## src/rtl/fifo_rd_streamer.sv

```systemverilog
// Read-side streamer for fifo_controller: issues reads and buffers 1-cycle-latency RAM data into a 2-entry valid/ready stream.
// Define FIFO_RD_STATS_EN to add saturating delivered-word and stall-cycle counters.
module fifo_rd_streamer #(
  parameter int DW = 8,
  parameter int SW = 16
) (
  input  logic          i_clk,
  input  logic          i_rstn,
  input  logic          i_empty,
  output logic          o_rd,
  input  logic [DW-1:0] i_rdata,
  input  logic          i_flush,
  output logic          o_valid,
  output logic [DW-1:0] o_data,
  input  logic          i_ready
`ifdef FIFO_RD_STATS_EN
  ,
  output logic [SW-1:0] o_rd_cnt,
  output logic [SW-1:0] o_stall_cnt
`endif
);

  if (SW < 1) begin : g_sw_check
    $error("fifo_rd_streamer: SW must be at least 1");
  end

  logic [1:0]    cnt_q, cnt_d;
  logic          inflight_q, inflight_d;
  logic          head_q, head_d;
  logic          tail_q, tail_d;
  logic [DW-1:0] buf_q [2];
  logic [DW-1:0] buf_d [2];
  logic          valid_q, valid_d;
  logic [DW-1:0] data_q, data_d;

  logic          pop;
  logic          capture;
  logic [2:0]    credit;
  logic          rd;

  always_comb begin
    pop     = valid_q && i_ready;
    capture = inflight_q && !i_flush;
    credit  = {1'b0, cnt_q} + {2'b00, inflight_q} - {2'b00, pop};
    // Gating with i_rstn makes o_rd drop the instant reset asserts.
    rd      = i_rstn && !i_empty && !i_flush && (credit < 3'd2);

    cnt_d      = cnt_q;
    inflight_d = rd;
    head_d     = head_q;
    tail_d     = tail_q;
    buf_d      = buf_q;

    if (capture) begin
      buf_d[tail_q] = i_rdata;
      tail_d        = ~tail_q;
    end
    if (pop) begin
      head_d = ~head_q;
    end
    cnt_d = cnt_q + {1'b0, capture} - {1'b0, pop};

    if (i_flush) begin
      cnt_d  = 2'd0;
      head_d = 1'b0;
      tail_d = 1'b0;
    end

    // Output flops mirror the post-update buffer head so o_valid/o_data are registered.
    valid_d = (cnt_d != 2'd0);
    data_d  = buf_d[head_d];
  end

  always_ff @(posedge i_clk or negedge i_rstn) begin
    if (!i_rstn) begin
      cnt_q      <= 2'd0;
      inflight_q <= 1'b0;
      head_q     <= 1'b0;
      tail_q     <= 1'b0;
      buf_q[0]   <= '0;
      buf_q[1]   <= '0;
      valid_q    <= 1'b0;
      data_q     <= '0;
    end else begin
      cnt_q      <= cnt_d;
      inflight_q <= inflight_d;
      head_q     <= head_d;
      tail_q     <= tail_d;
      buf_q      <= buf_d;
      valid_q    <= valid_d;
      data_q     <= data_d;
    end
  end

  assign o_rd    = rd;
  assign o_valid = valid_q;
  assign o_data  = data_q;

`ifdef FIFO_RD_STATS_EN
  logic [SW-1:0] rd_cnt_q, rd_cnt_d;
  logic [SW-1:0] stall_cnt_q, stall_cnt_d;

  // Both counters saturate and survive flush; only reset clears them.
  always_comb begin
    rd_cnt_d    = rd_cnt_q;
    stall_cnt_d = stall_cnt_q;
    if (pop && (rd_cnt_q != {SW{1'b1}})) begin
      rd_cnt_d = rd_cnt_q + 1'b1;
    end
    if (valid_q && !i_ready && (stall_cnt_q != {SW{1'b1}})) begin
      stall_cnt_d = stall_cnt_q + 1'b1;
    end
  end

  always_ff @(posedge i_clk or negedge i_rstn) begin
    if (!i_rstn) begin
      rd_cnt_q    <= '0;
      stall_cnt_q <= '0;
    end else begin
      rd_cnt_q    <= rd_cnt_d;
      stall_cnt_q <= stall_cnt_d;
    end
  end

  assign o_rd_cnt    = rd_cnt_q;
  assign o_stall_cnt = stall_cnt_q;
`endif

endmodule

```

## config.mk

```make
export PLATFORM = ihp-sg13g2
export DESIGN_NAME = fifo_rd_streamer
export DESIGN_NICKNAME = d
export VERILOG_FILES = /design/src/rtl/fifo_rd_streamer.sv
export SDC_FILE = /design/constraint.sdc
export NUM_CORES = 1
export LEC_CHECK = 0
export ABC_CLOCK_PERIOD_IN_PS = 910
export BUFFER_PORTS_ARGS = -buffer_cell sg13g2_buf_1
export CAP_MARGIN = 10
export CORE_MARGIN = 35
export CORE_UTILIZATION = 50
export DETAILED_ROUTE_END_ITERATION = 10
export HOLD_SLACK_MARGIN = 0.1
export PLACE_DENSITY = 0.77
export SYNTH_ARGS = -nofsm -noshare
export SYNTH_HDL_FRONTEND = slang
export SYNTH_SLANG_ARGS = --single-unit
```

## constraint.sdc

```tcl
create_clock -name i_clk -period 0.91 [get_ports i_clk]
set_input_delay 0.091 -clock i_clk [delete_from_list [all_inputs] [get_ports i_clk]]
set_output_delay 0.091 -clock i_clk [all_outputs]
set_load 0.01 [all_outputs]
```

# After elaboration in Yosys (flattened, before gate mapping)

Cells that the tools add are included.

Order comparisons: 4
Add/subtract/negate cells: 4
Bitwise gates (word level): 4
Reduce and logical (&&, ||, !) cells: 10
Muxes and demuxes: 12

Operator list:

| kind                                                                         | number |
|---|---|
| 8-bit 2-to-1 mux                                                             | 4 |
| 16-bit bitwise mux                                                           | 1 |
| 16-bit 2-to-1 mux                                                            | 1 |
| 8-bit demux with 1-bit select                                                | 1 |
| 1-bit logical AND                                                            | 6 |
| 2-bit >= comparator, second input constant                                   | 2 |
| 1-bit 2-to-1 mux                                                             | 4 |
| 1-bit NOT with 2-bit output                                                  | 2 |
| 2-bit nonzero test                                                           | 2 |
| 2-bit by 1-bit adder with 3-bit output                                       | 1 |
| 3-bit by 2-bit less-than comparator with 1-bit output, second input constant | 1 |
| 3-bit by 1-bit subtractor with 3-bit output                                  | 1 |
| 2-bit by 1-bit adder with 2-bit output                                       | 1 |
| 1-bit zero test                                                              | 2 |
| 2-bit by 1-bit less-than comparator with 1-bit output, second input constant | 1 |
| 2-bit 2-to-1 mux                                                             | 1 |
| 1-bit NOT                                                                    | 2 |
| 2-bit by 1-bit subtractor with 2-bit output                                  | 1 |

Output and inout bits: 10
Logic and storage cells: 42
Input port bits: 13
Flip-flop bits (word level): 30

# Depth between registers and ports, before layout

Gate-level depths: netlist (run 1).

Depth after elaboration: 10
Mapped depth: 7
Depth with buffers taken out: 4

# Worst setup path before layout (run 1)

No wires, ideal clock.

Path kind: register to register
Start point: reg valid_q, in the netlist o_valid
End point: reg data_q[0], in the netlist o_data[0]
Setup time: 138 ps
Arrival: 801 ps
Path buffers: 1
Path slack: -29 ps
Period minus slack after synthesis: 939 ps
Required time: 772 ps
Stages on the path, launching flop included: 6
Cells stage by stage: dfrbpq_1 > and2_1 > mux2_1 > buf_8 > nor2b_2 > a221oi_1

Longest elaborated chain between the ends: 7

Ends and longest elaborated chain:

| what                                                 | RTL line | source |
|---|---|---|
| start, declared                                      | 33       | `logic valid_q, valid_d;` |
| start signal, assigned                               | 90       | `valid_q <= valid_d;` |
| 1-bit logical AND                                    | 42       | `pop = valid_q && i_ready;` |
| 1-bit 2-to-1 mux                                     | 58       | `if (pop) begin` |
| 1-bit 2-to-1 mux                                     | 63       | `if (i_flush) begin` |
| 1-bit NOT with 2-bit output (implied by the code)    | 71       | `data_d = buf_d[head_d];` |
| 8-bit 2-to-1 mux (implied by the code) (3 in series) | 71       |  |
| via data_d[0]                                        | 34       | `logic [DW-1:0] data_q, data_d;` |
| end signal, assigned                                 | 91       | `data_q <= data_d;` |
| end, declared                                        | 34       |  |

The timed path passes the listed nets, and every way through them passes these cells. The select of a mux whose other input is x is not followed.
A chain may end at the register's enable or synchronous reset.

# Final worst setup path (run 1)

Start point: reg inflight_q
End point: out o_rd

Longest elaborated chain between the ends: 4

Ends and longest elaborated chain:

| what                                                  | RTL line | source |
|---|---|---|
| start, declared                                       | 28       | `logic inflight_q, inflight_d;` |
| start signal, assigned                                | 86       | `inflight_q <= inflight_d;` |
| 2-bit by 1-bit adder with 3-bit output                | 44       | `credit = {1'b0, cnt_q} + {2'b00, inflight_q} - {2'b00, pop};` |
| 3-bit by 1-bit subtractor with 3-bit output           | 44       |  |
| 3-bit by 2-bit less-than comparator with 1-bit output | 46       | `rd = i_rstn && !i_empty && !i_flush && (credit < 3'd2);` |
| 1-bit logical AND                                     | 46       |  |
| end, declared                                         | 10       | `output logic o_rd,` |

No other way between the ends.

==> flow_summary.toml, run 1 <==
[run_status]
status = "finished, violations left"
violations = "setup timing"

[timing]
worst_pin_slew_ps = 177.8
finClkSkew_ps = 6.272
fmax_mhz = 947.6
finalSetupViolations = 17
period_share = 1.160
drv_fanout = 0
drv_slew = 0
period_needed_ps = 1055
relSlewSlack = 0.9291
rsz0062_at_grt = "true"
fin_ws_ps = -145.3
final-hold-violation-count = 0
whs_ps = 146.4

[floorplanning]
die_h_um = 140.5
ios = 23
initial_utilization = 0.5524
die-area_sq_um = 19750
num_rows = 17
core-area_sq_um = 4503
die_w_um = 140.5
tap_cells = 0

[routing]
drc = 0
vias = 1195
drt_iter0_markers = 84
routed_via_density = 5.916
routed_wl_um = 5151
wl_per_cell_um = 25.50
ant_nets = 0
drt_first_pass_iters = 5

[cells_and_area]
design_area_sq_um = 3242
seqCellArea_sq_um = 1475
fillers = 197
layout.cells.non_filler = 202
diodes = 0
area_growth_pct = 30.34
drive_gt1_frac = 0.1980
nets = 210
multi_input_area_sq_um = 852.8

[yosys]
synth_top_area_share = 0.5908
synth_fp_nets = 149
ys_ff_latch = 30
ys.flop_type = "dfrbpq_1"
synth_area_leaders = "dfrbpq_1 (59%), o21ai_1 (6.2%), nand2_1 (5.8%)"
ys_types = 23
syn_avg_cell_area_sq_um = 18.29
postSynthCellCount = 136
ys_seq_area_frac = 0.5908
synth.largest_area_cell = "dfrbpq_1"
syn_area_sq_um = 2488
yosysWarnings = 1

[clock_tree]
clk_latency_ps = 220
clk_path_buf_depth = 2
cts_root_buffer = "buf_4"
htreeDepth = 3
numCtsBuffers = 9
cts.sinks = 30
cts_tree = "done"
clk_pin_slew_ps = 40

[placement]
routabilityCongestion = 0.4996
post-place-cells = 169
dp_hpwl_um = 3573
portBuffers = 22
dpl-instance-area_sq_um = 2718
place_ws_ps = -27.07

[setup_path]
path_class = "reg2out"
cp-start-kind = "flip-flop"
required_ps = 820
reg2reg_to = "buf_q[11]"
end_kind = "primary output"
ff2ff_path_depth = 7
path_max_fanout = 4
regToRegStartpoint = "inflight_q"
rrSetupSlack_ps = -130
cp-startpoint = "inflight_q"
cp.arrival_ps = 960

[global_routing]
antenna_found_initial = 0
grt-ovfl-total = 0
grt_usage = 0.03375
grt_pass1_vias = 1181
grt_pass1_wl_um = 7488
grt_max_degree = 9

[power]
p_comb_frac = 0.167
swShare = 0.1978
vdd_drop_max_mv = 12.03
p_sw_mw = 0.7487
seqPwrFrac = 0.632
clock_power_share = 0.201
p_int_mw = 3.036
power_mw = 3.784
powerDensity_nw_per_um2 = 1167
p_leak_nw = 103.2

[job]
maxCapViolCount = 0

[worst_hold_path]
holdPathEnd = "inflight_q"
holdPathStages = 4
hp-start = "i_empty"
hold_class = "in2reg"
-- power groups by stage --
stage / sequential [mW] / combinational [mW] / clock (mW)
3_3_place_gp: 2.40 / 0.544 / 0
4_1_cts: 2.39 / 0.614 / 0.767
6_report: 2.39 / 0.630 / 0.761
5_1_grt: 2.41 / 0.704 / 0.834
2_1_floorplan: 2.43 / 0.309 / 0
3_5_place_dp: 2.41 / 0.566 / 0
-- layout make-up --
type,count,area share
Inverter,18,0.03022
Timing Repair Buffer,56,0.1970
Clock inverter,2,0.003358
Multi-Input combinational cell,82,0.2630
Clock buffer,14,0.05148
Sequential cell,30,0.4550
-- placed cells by master, fill, tap and decap left out --
cell,n
a21o_1,1
a21oi_1,1
a21oi_2,1
a221oi_1,8
and2_1,4
and4_1,1
buf_1,37
buf_2,4
buf_4,13
buf_8,7
dfrbpq_1,27
dfrbpq_2,3
dlygate4sd3_1,9
inv_1,20
mux2_1,2
mux2_2,1
nand2_1,13
nand2_2,7
nand2b_1,1
nand3_1,2
nor2_1,3
nor2_2,1
nor2b_2,3
nor3_1,10
o21ai_1,17
or2_1,1
or3_1,1
xnor2_1,4
-- flip-flops by register name, indices dropped and copies added (netlist names) --
name	count
o_data	8
cnt_q	2
o_valid	1
tail_q	1
head_q	1
inflight_q	1
buf_q	16
-- through the flow --
stage / utilization / setup TNS, ps
6_report: 0.7200 / -1525
5_1_grt: 0.7200 / -2431
4_1_cts: 0.6942 / -313.6
3_5_place_dp: 0.6035 / -77.28
3_3_place_gp: 0.6035 / 0
2_1_floorplan: - / -9.109
-- how the worst max path moves through the flow --
stage | endpoint | cells after the start | slack (ps)
floorplan | o_data[0] | 5 | -1
global placement | o_data[5] | 5 | 30
detailed placement | o_data[5] | 4 | -30
CTS | o_rd | 5 | -130
global route | o_rd | 6 | -200
finish | o_rd | 6 | -150
-- critical path: stages (launching register included) --
cell and delay, ps:
dfrbpq_2 200, buf_8 80, nor2_2 70, nand2_2 70, mux2_1 130, and4_1 110, buf_2 90
-- synthesized netlist by cell type (2+ instances only) --
| library cell | instances |
|---|---|
| dfrbpq_1 | 30 |
| buf_8 | 3 |
| nor2_1 | 4 |
| mux2_1 | 2 |
| and2_1 | 4 |
| a21oi_1 | 2 |
| o21ai_1 | 17 |
| nor3_1 | 10 |
| xnor2_1 | 4 |
| inv_1 | 18 |
| a221oi_1 | 8 |
| nor2b_2 | 3 |
| nand3_1 | 2 |
| nand2_1 | 20 |
-- per-layer routing --
metal,track usage,vias to the layer above,wire length (um)
Metal1,-,607,-
Metal4,0,2,173
Metal2,0.08839,555,2958
Metal5,0,-,5
Metal3,0.05055,31,2013
-- cells by family after synthesis --
kind of cell | Yosys count | share of synthesized area
flip-flops | 30 | 0.5908
AO/OA/AOI/OAI | 28 | 0.1211
buffers and inverters | 24 | 0.08023
multiplexers | 3 | 0.02261
XOR/XNOR | 4 | 0.02334
AND/OR/NAND/NOR | 47 | 0.1619
-- what timing repair did --
| action | CTS | global route |
|---|---|---|
| hold buffers | 8 | 1 |
| endpoints found under the hold margin | 23 | 1 |
| setup buffers | 9 | 4 |
| pin swaps | 2 | 4 |
| resized for setup | 8 | 22 |
| endpoints found under the setup margin | 12 | 19 |
No activity file was read; power rests on OpenSTA's default activity.
==> inputs of run 2 (changes only) <==
- ABC_AREA: default -> 1
- CORE_UTILIZATION: 50 -> 49
- PLACE_DENSITY: 0.77 -> 0.76
==> flow_summary.toml, run 2 <==
[clock_tree]
clk_pin_slew_ps = 50
clk_path_buf_depth = 2
numCtsBuffers = 9
cts.sinks = 30
cts_tree = "done"
htreeDepth = 3
clk_latency_ps = 230
ctsHoldBuffers = 8
cts_root_buffer = "buf_2"

[yosys]
ys.flop_type = "dfrbpq_1"
synth_area_leaders = "dfrbpq_1 (63%), nand2_1 (9.9%), mux2_1 (6.2%)"
ys_seq_area_frac = 0.6279
synth.largest_area_cell = "dfrbpq_1"
synth_common_cells = "nand2_1 (32), dfrbpq_1 (30), o21ai_1 (16), inv_1 (15)"
synth_top_area_share = 0.6279
syn_avg_cell_area_sq_um = 18.72
syn_area_sq_um = 2341
yosysMostFrequentCell = "nand2_1"
postSynthCellCount = 125
yosysWarnings = 1
synth_fp_nets = 138
ys_types = 18
ys_ff_latch = 30

[timing]
drv_slew = 0
period_share = 1.100
rsz0062_at_grt = "true"
setup-tns-final_ps = -737.1
finClkSkew_ps = 9.565
whs_ps = 56.17
fin_ws_ps = -91.13
final-hold-violation-count = 0
period_needed_ps = 1001
drv_fanout = 0
finalSetupViolations = 11
relSlewSlack = 0.9428
fmax_mhz = 998.9
worst_pin_slew_ps = 143.3

[floorplanning]
core-area_sq_um = 4411
num_rows = 17
tap_cells = 0
initial_utilization = 0.5306
ios = 23
die_h_um = 139.1
die_w_um = 139.1
die-area_sq_um = 19350

[setup_path]
cp.arrival_ps = 910
crit_buf_inv = 2
cp-startpoint = "o_valid"
end_kind = "primary output"
cp-start-kind = "flip-flop"
path_max_fanout = 4
regToRegStartpoint = "o_valid"
cpPeakStageDelay_ps = 190
path_cells = "nand2_2 -> buf_2 -> nand3_1 -> nand3_1 -> a21oi_2 -> buf_2"
slowest_stage = "dfrbpq_2"
required_ps = 820
path_delay_family = "simple AND/OR/NAND/NOR gates"
path_class = "reg2out"

[power]
swShare = 0.2014
vdd_drop_max_mv = 9.860
p_int_mw = 2.810
p_comb_frac = 0.182
powerDensity_nw_per_um2 = 1211
clock_power_share = 0.138
seqPwrFrac = 0.680
p_leak_nw = 112.8
p_sw_mw = 0.7086

[global_routing]
grt_max_degree = 9
grt-ovfl-total = 0
grt_pass1_wl_um = 6588
grt_pass1_vias = 1072
grt_usage = 0.03149
antenna_found_initial = 0

[routing]
vias = 1007
routed_via_density = 5.443
ant_nets = 0
wl_metal2_um = 2398
routed_wl_um = 4321
drt_iter0_markers = 33
wl_metal4_um = 72
wl_per_cell_um = 23.36
wl_metal3_um = 1851
drt_first_pass_iters = 4
drc = 0

[cells_and_area]
mostFrequentLayoutCells = "buf_1 (34), dfrbpq_1 (28), nand2_1 (26)"
final_common_cell = "buf_1"
fillers = 215
layout.cells.non_filler = 185
top_register = "buf_q"
area_growth_pct = 24.11
nets = 198
largest_register_ff_count = 16
drive_gt1_frac = 0.1946
diodes = 0

[placement]
portBuffers = 22
post-place-cells = 160
dp_hpwl_um = 3251
routabilityCongestion = 0.4866

[run_status]
violations = "setup timing"
status = "finished, violations left"

[worst_hold_path]
hp-start = "i_rstn"
hold_class = "in2reg"

[job]
maxCapViolCount = 0
-- run 2: cell types whose count changed after synthesis, sizes merged, moves of 2 or more --
cell	previous run	this run
nand2	20	34
xnor2	4	1
and2	4	0
inv	18	16
nor3	10	1
mux2	3	8
nand2b	1	3
a221oi	8	0
nor2b	3	0
buf	6	4
nand3	2	8
-- run 2: path summary, 6_finish.rpt --
| check | to | slack [ps] | cells past startpoint |
|---|---|---|---|
| max | o_rd | -90 | 6 |
| min reg2reg | buf_q[0] | 300 | 2 |
| max in group asynchronous | buf_q[13] | 470 | 3 |
| min | inflight_q | 60 | 3 |
| min in group asynchronous | buf_q[1] | 230 | 2 |
| max reg2reg | o_data[3] | -80 | 8 |
-- run 2: repair_timing --
action	in CTS	in global routing
setup buffers	5	2
pin swaps	6	6
endpoints found under the setup margin	9	13
resized for setup	10	9
hold endpoints to repair	16	1
-- run 2: cell type report --
class	instances	area [sq um]	share of cell area
inverter	16	97.98	0.03373
clock inverter	2	10.89	0.003748
sequential	30	1473	0.5072
clock buffer	9	81.65	0.02811
timing repair buffer	53	499.0	0.1718
multi-input combinational	75	742.1	0.2555
-- run 2: worst reg2reg max path, delay by kind of cell, from the launching register on --
| family | cells | stage delay [ps] |
|---|---|---|
| buffers and inverters | 4 | 340 |
| flip-flops | 1 | 190 |
| multiplexers | 1 | 170 |
| AND/OR/NAND/NOR | 3 | 180 |
-- run 2: logic make-up after synthesis --
family                    Yosys count  synth area share
AOI/OAI and AO/OA                  17           0.06589
xor gates and xnor gates            1          0.006202
DFF                                30            0.6279
muxes                               8           0.06202
and+or+nand+nor                    49            0.1682
buffers and inverters              20           0.06977
-- run 2: power by group through the flow --
| stage | sequential (mW) | clock [mW] | combinational (mW) |
|---|---|---|---|
| 2_1_floorplan | 2.43 | 0 | 0.324 |
| 3_3_place_gp | 2.40 | 0 | 0.555 |
| 3_5_place_dp | 2.41 | 0 | 0.586 |
| 4_1_cts | 2.39 | 0.500 | 0.632 |
| 5_1_grt | 2.41 | 0.552 | 0.725 |
| 6_report | 2.39 | 0.486 | 0.640 |
-- run 2: per-layer routing --
metal / vias up / part of all wire / global-route usage
Metal2: 450 / 0.55 / 0.07778
Metal5: - / 0 / 0
Metal3: 18 / 0.43 / 0.05085
Metal1: 539 / - / -
Metal4: 0 / 0.017 / 0
-- run 2: through the flow --
stage	area (sq um)	setup slack (ps)	util	total power [mW]
2_1_floorplan	2341	42.66	-	2.755
3_3_place_gp	2578	-29.56	0.5845	2.958
3_5_place_dp	2578	-54.98	0.5845	2.998
4_1_cts	2867	-88.93	0.6499	3.519
5_1_grt	2905	-180.7	0.6586	3.688
6_report	2905	-91.13	0.6586	3.518
==> inputs of run 3 (changes only) <==
- ABC_CLOCK_PERIOD_IN_PS: 910 -> 1000
- CORE_UTILIZATION: 49 -> 50
- PLACE_DENSITY: 0.76 -> 0.74
- clock period: 0.91 -> 1 ns (I/O delays scaled with it)
==> flow_summary.toml, run 3 (same netlist as run 2, synthesis figures left out) <==
[run_status]
status = "finished, final reports clean"

[setup_path]
slowest_stage = "dfrbpq_2"
crit_buf_inv = 1
worstSetupPathDepth = 5
required_ps = 900
path_class = "reg2out"
ff2ff_path_depth = 7
regToRegStartpoint = "o_valid"
end_kind = "primary output"
cp-startpoint = "o_valid"
rrSetupSlack_ps = 40
path_cells = "nand2_2 -> nor3_2 -> nand2b_1 -> a21oi_2 -> buf_2"
path_max_fanout = 4
cp.arrival_ps = 870
path_delay_family = "simple AND/OR/NAND/NOR gates"
cpPeakStageDelay_ps = 190
crit_end = "o_rd"
reg2reg_to = "o_data[3]"
cp-start-kind = "flip-flop"

[cells_and_area]
nets = 191
top_register = "buf_q"
fillers = 216
drive_gt1_frac = 0.1573
final_common_cell = "nand2_1"
area_growth_pct = 21.32
mostFrequentLayoutCells = "nand2_1 (30), buf_1 (29), dfrbpq_1 (28)"
largest_register_ff_count = 16
diodes = 0

[global_routing]
grt_pass1_wl_um = 6544
grt_usage = 0.03095
grt_pass1_vias = 1076
antenna_found_initial = 0
grt-ovfl-total = 0
grt_max_degree = 9

[timing]
fin_ws_ps = 30.06
period_needed_ps = 969.9
period_share = 0.9699
finClkSkew_ps = 9.103
finalSetupViolations = 0
fmax_mhz = 1031
drv_fanout = 0
drv_slew = 0
relSlewSlack = 0.9418
worst_pin_slew_ps = 146.0
rsz0062_at_grt = "true"
final-hold-violation-count = 0
whs_ps = 163.6

[routing]
wl_metal3_um = 1860
drt_first_pass_iters = 4
ant_nets = 0
drc = 0
vias = 1003
routed_via_density = 5.635
top_layer = "Metal4"
wl_metal4_um = 87
drt_iter0_markers = 39
routed_wl_um = 4053
wl_per_cell_um = 22.77
wl_metal2_um = 2104

[placement]
portBuffers = 22
dp_hpwl_um = 3011
routabilityCongestion = 0.5165
place_ws_ps = 47.50

[clock_tree]
clk_path_buf_depth = 2
cts_root_buffer = "buf_2"
cts_tree = "done"
clk_pin_slew_ps = 60
cts.sinks = 30
clk_latency_ps = 240
numCtsBuffers = 9
htreeDepth = 3

[floorplanning]
initial_utilization = 0.5344
num_rows = 17
die_h_um = 138.4
core-area_sq_um = 4380
ios = 23
die_w_um = 138.4
tap_cells = 0
die-area_sq_um = 19160

[worst_hold_path]
hold_class = "in2reg"
holdPathStages = 4

[power]
vdd_drop_max_mv = 13.68
powerDensity_nw_per_um2 = 1123
p_leak_nw = 112.5

[job]
maxCapViolCount = 0
run 3: repair_timing:
action | in CTS | in global routing
hold buffers | 10 | 0
endpoints found under the hold margin | 17 | 0
setup endpoints to repair | 1 | 11
resized for setup | 4 | 4
setup buffers | 2 | 1
pin swaps | 1 | 1
run 3: final cells by class:
| type | instances | area, sq um | area share |
|---|---|---|---|
| Inverter | 16 | 94.35 | 0.03323 |
| Clock inverter | 2 | 10.89 | 0.003834 |
| Timing Repair Buffer | 46 | 451.8 | 0.1591 |
| Multi-Input combinational cell | 75 | 727.6 | 0.2562 |
| Sequential cell | 30 | 1473 | 0.5188 |
| Clock buffer | 9 | 81.65 | 0.02875 |
run 3: per-layer routing:
layer   up-vias  global-route usage
Metal1      525                   -
Metal2      457             0.07476
Metal3       21             0.05120
Metal4        0                   0
Metal5        -                   0
run 3: worst min path at each step:
| stage | end | slack (ps) | start |
|---|---|---|---|
| 6_report | buf_q[12] | 160 | i_flush |
| 3_3_place_gp | buf_q[1] | 290 | buf_q[1] |
| 5_1_grt | buf_q[12] | 160 | i_flush |
| 2_1_floorplan | buf_q[0] | 200 | i_rstn |
| 3_5_place_dp | buf_q[11] | 290 | buf_q[11] |
| 4_1_cts | inflight_q | 110 | i_flush |
run 3: through the flow:
| stage | power, mW | cell area (sq um) | TNS, ps | cells | utilization |
|---|---|---|---|---|---|
| floorplan | 2.507 | 2341 | 0 | 125 | - |
| global placement | 2.700 | 2535 | 0 | 154 | 0.5787 |
| detailed placement | 2.718 | 2535 | 0 | 154 | 0.5787 |
| CTS | 3.204 | 2823 | 0 | 177 | 0.6446 |
| global route | 3.342 | 2840 | -338.3 | 178 | 0.6483 |
| finish | 3.189 | 2840 | 0 | 178 | 0.6483 |
run 3: report_power, final:
group	total [mW]	switching, mW	internal [mW]
registers	2.17	0.0704	2.10
clock network	0.462	0.280	0.182
logic	0.556	0.290	0.266
run 3: worst min-delay path: stages:
cell and delay, ps:
buf_1 80, nor2_2 60, nand2b_2 40, o21ai_1 80
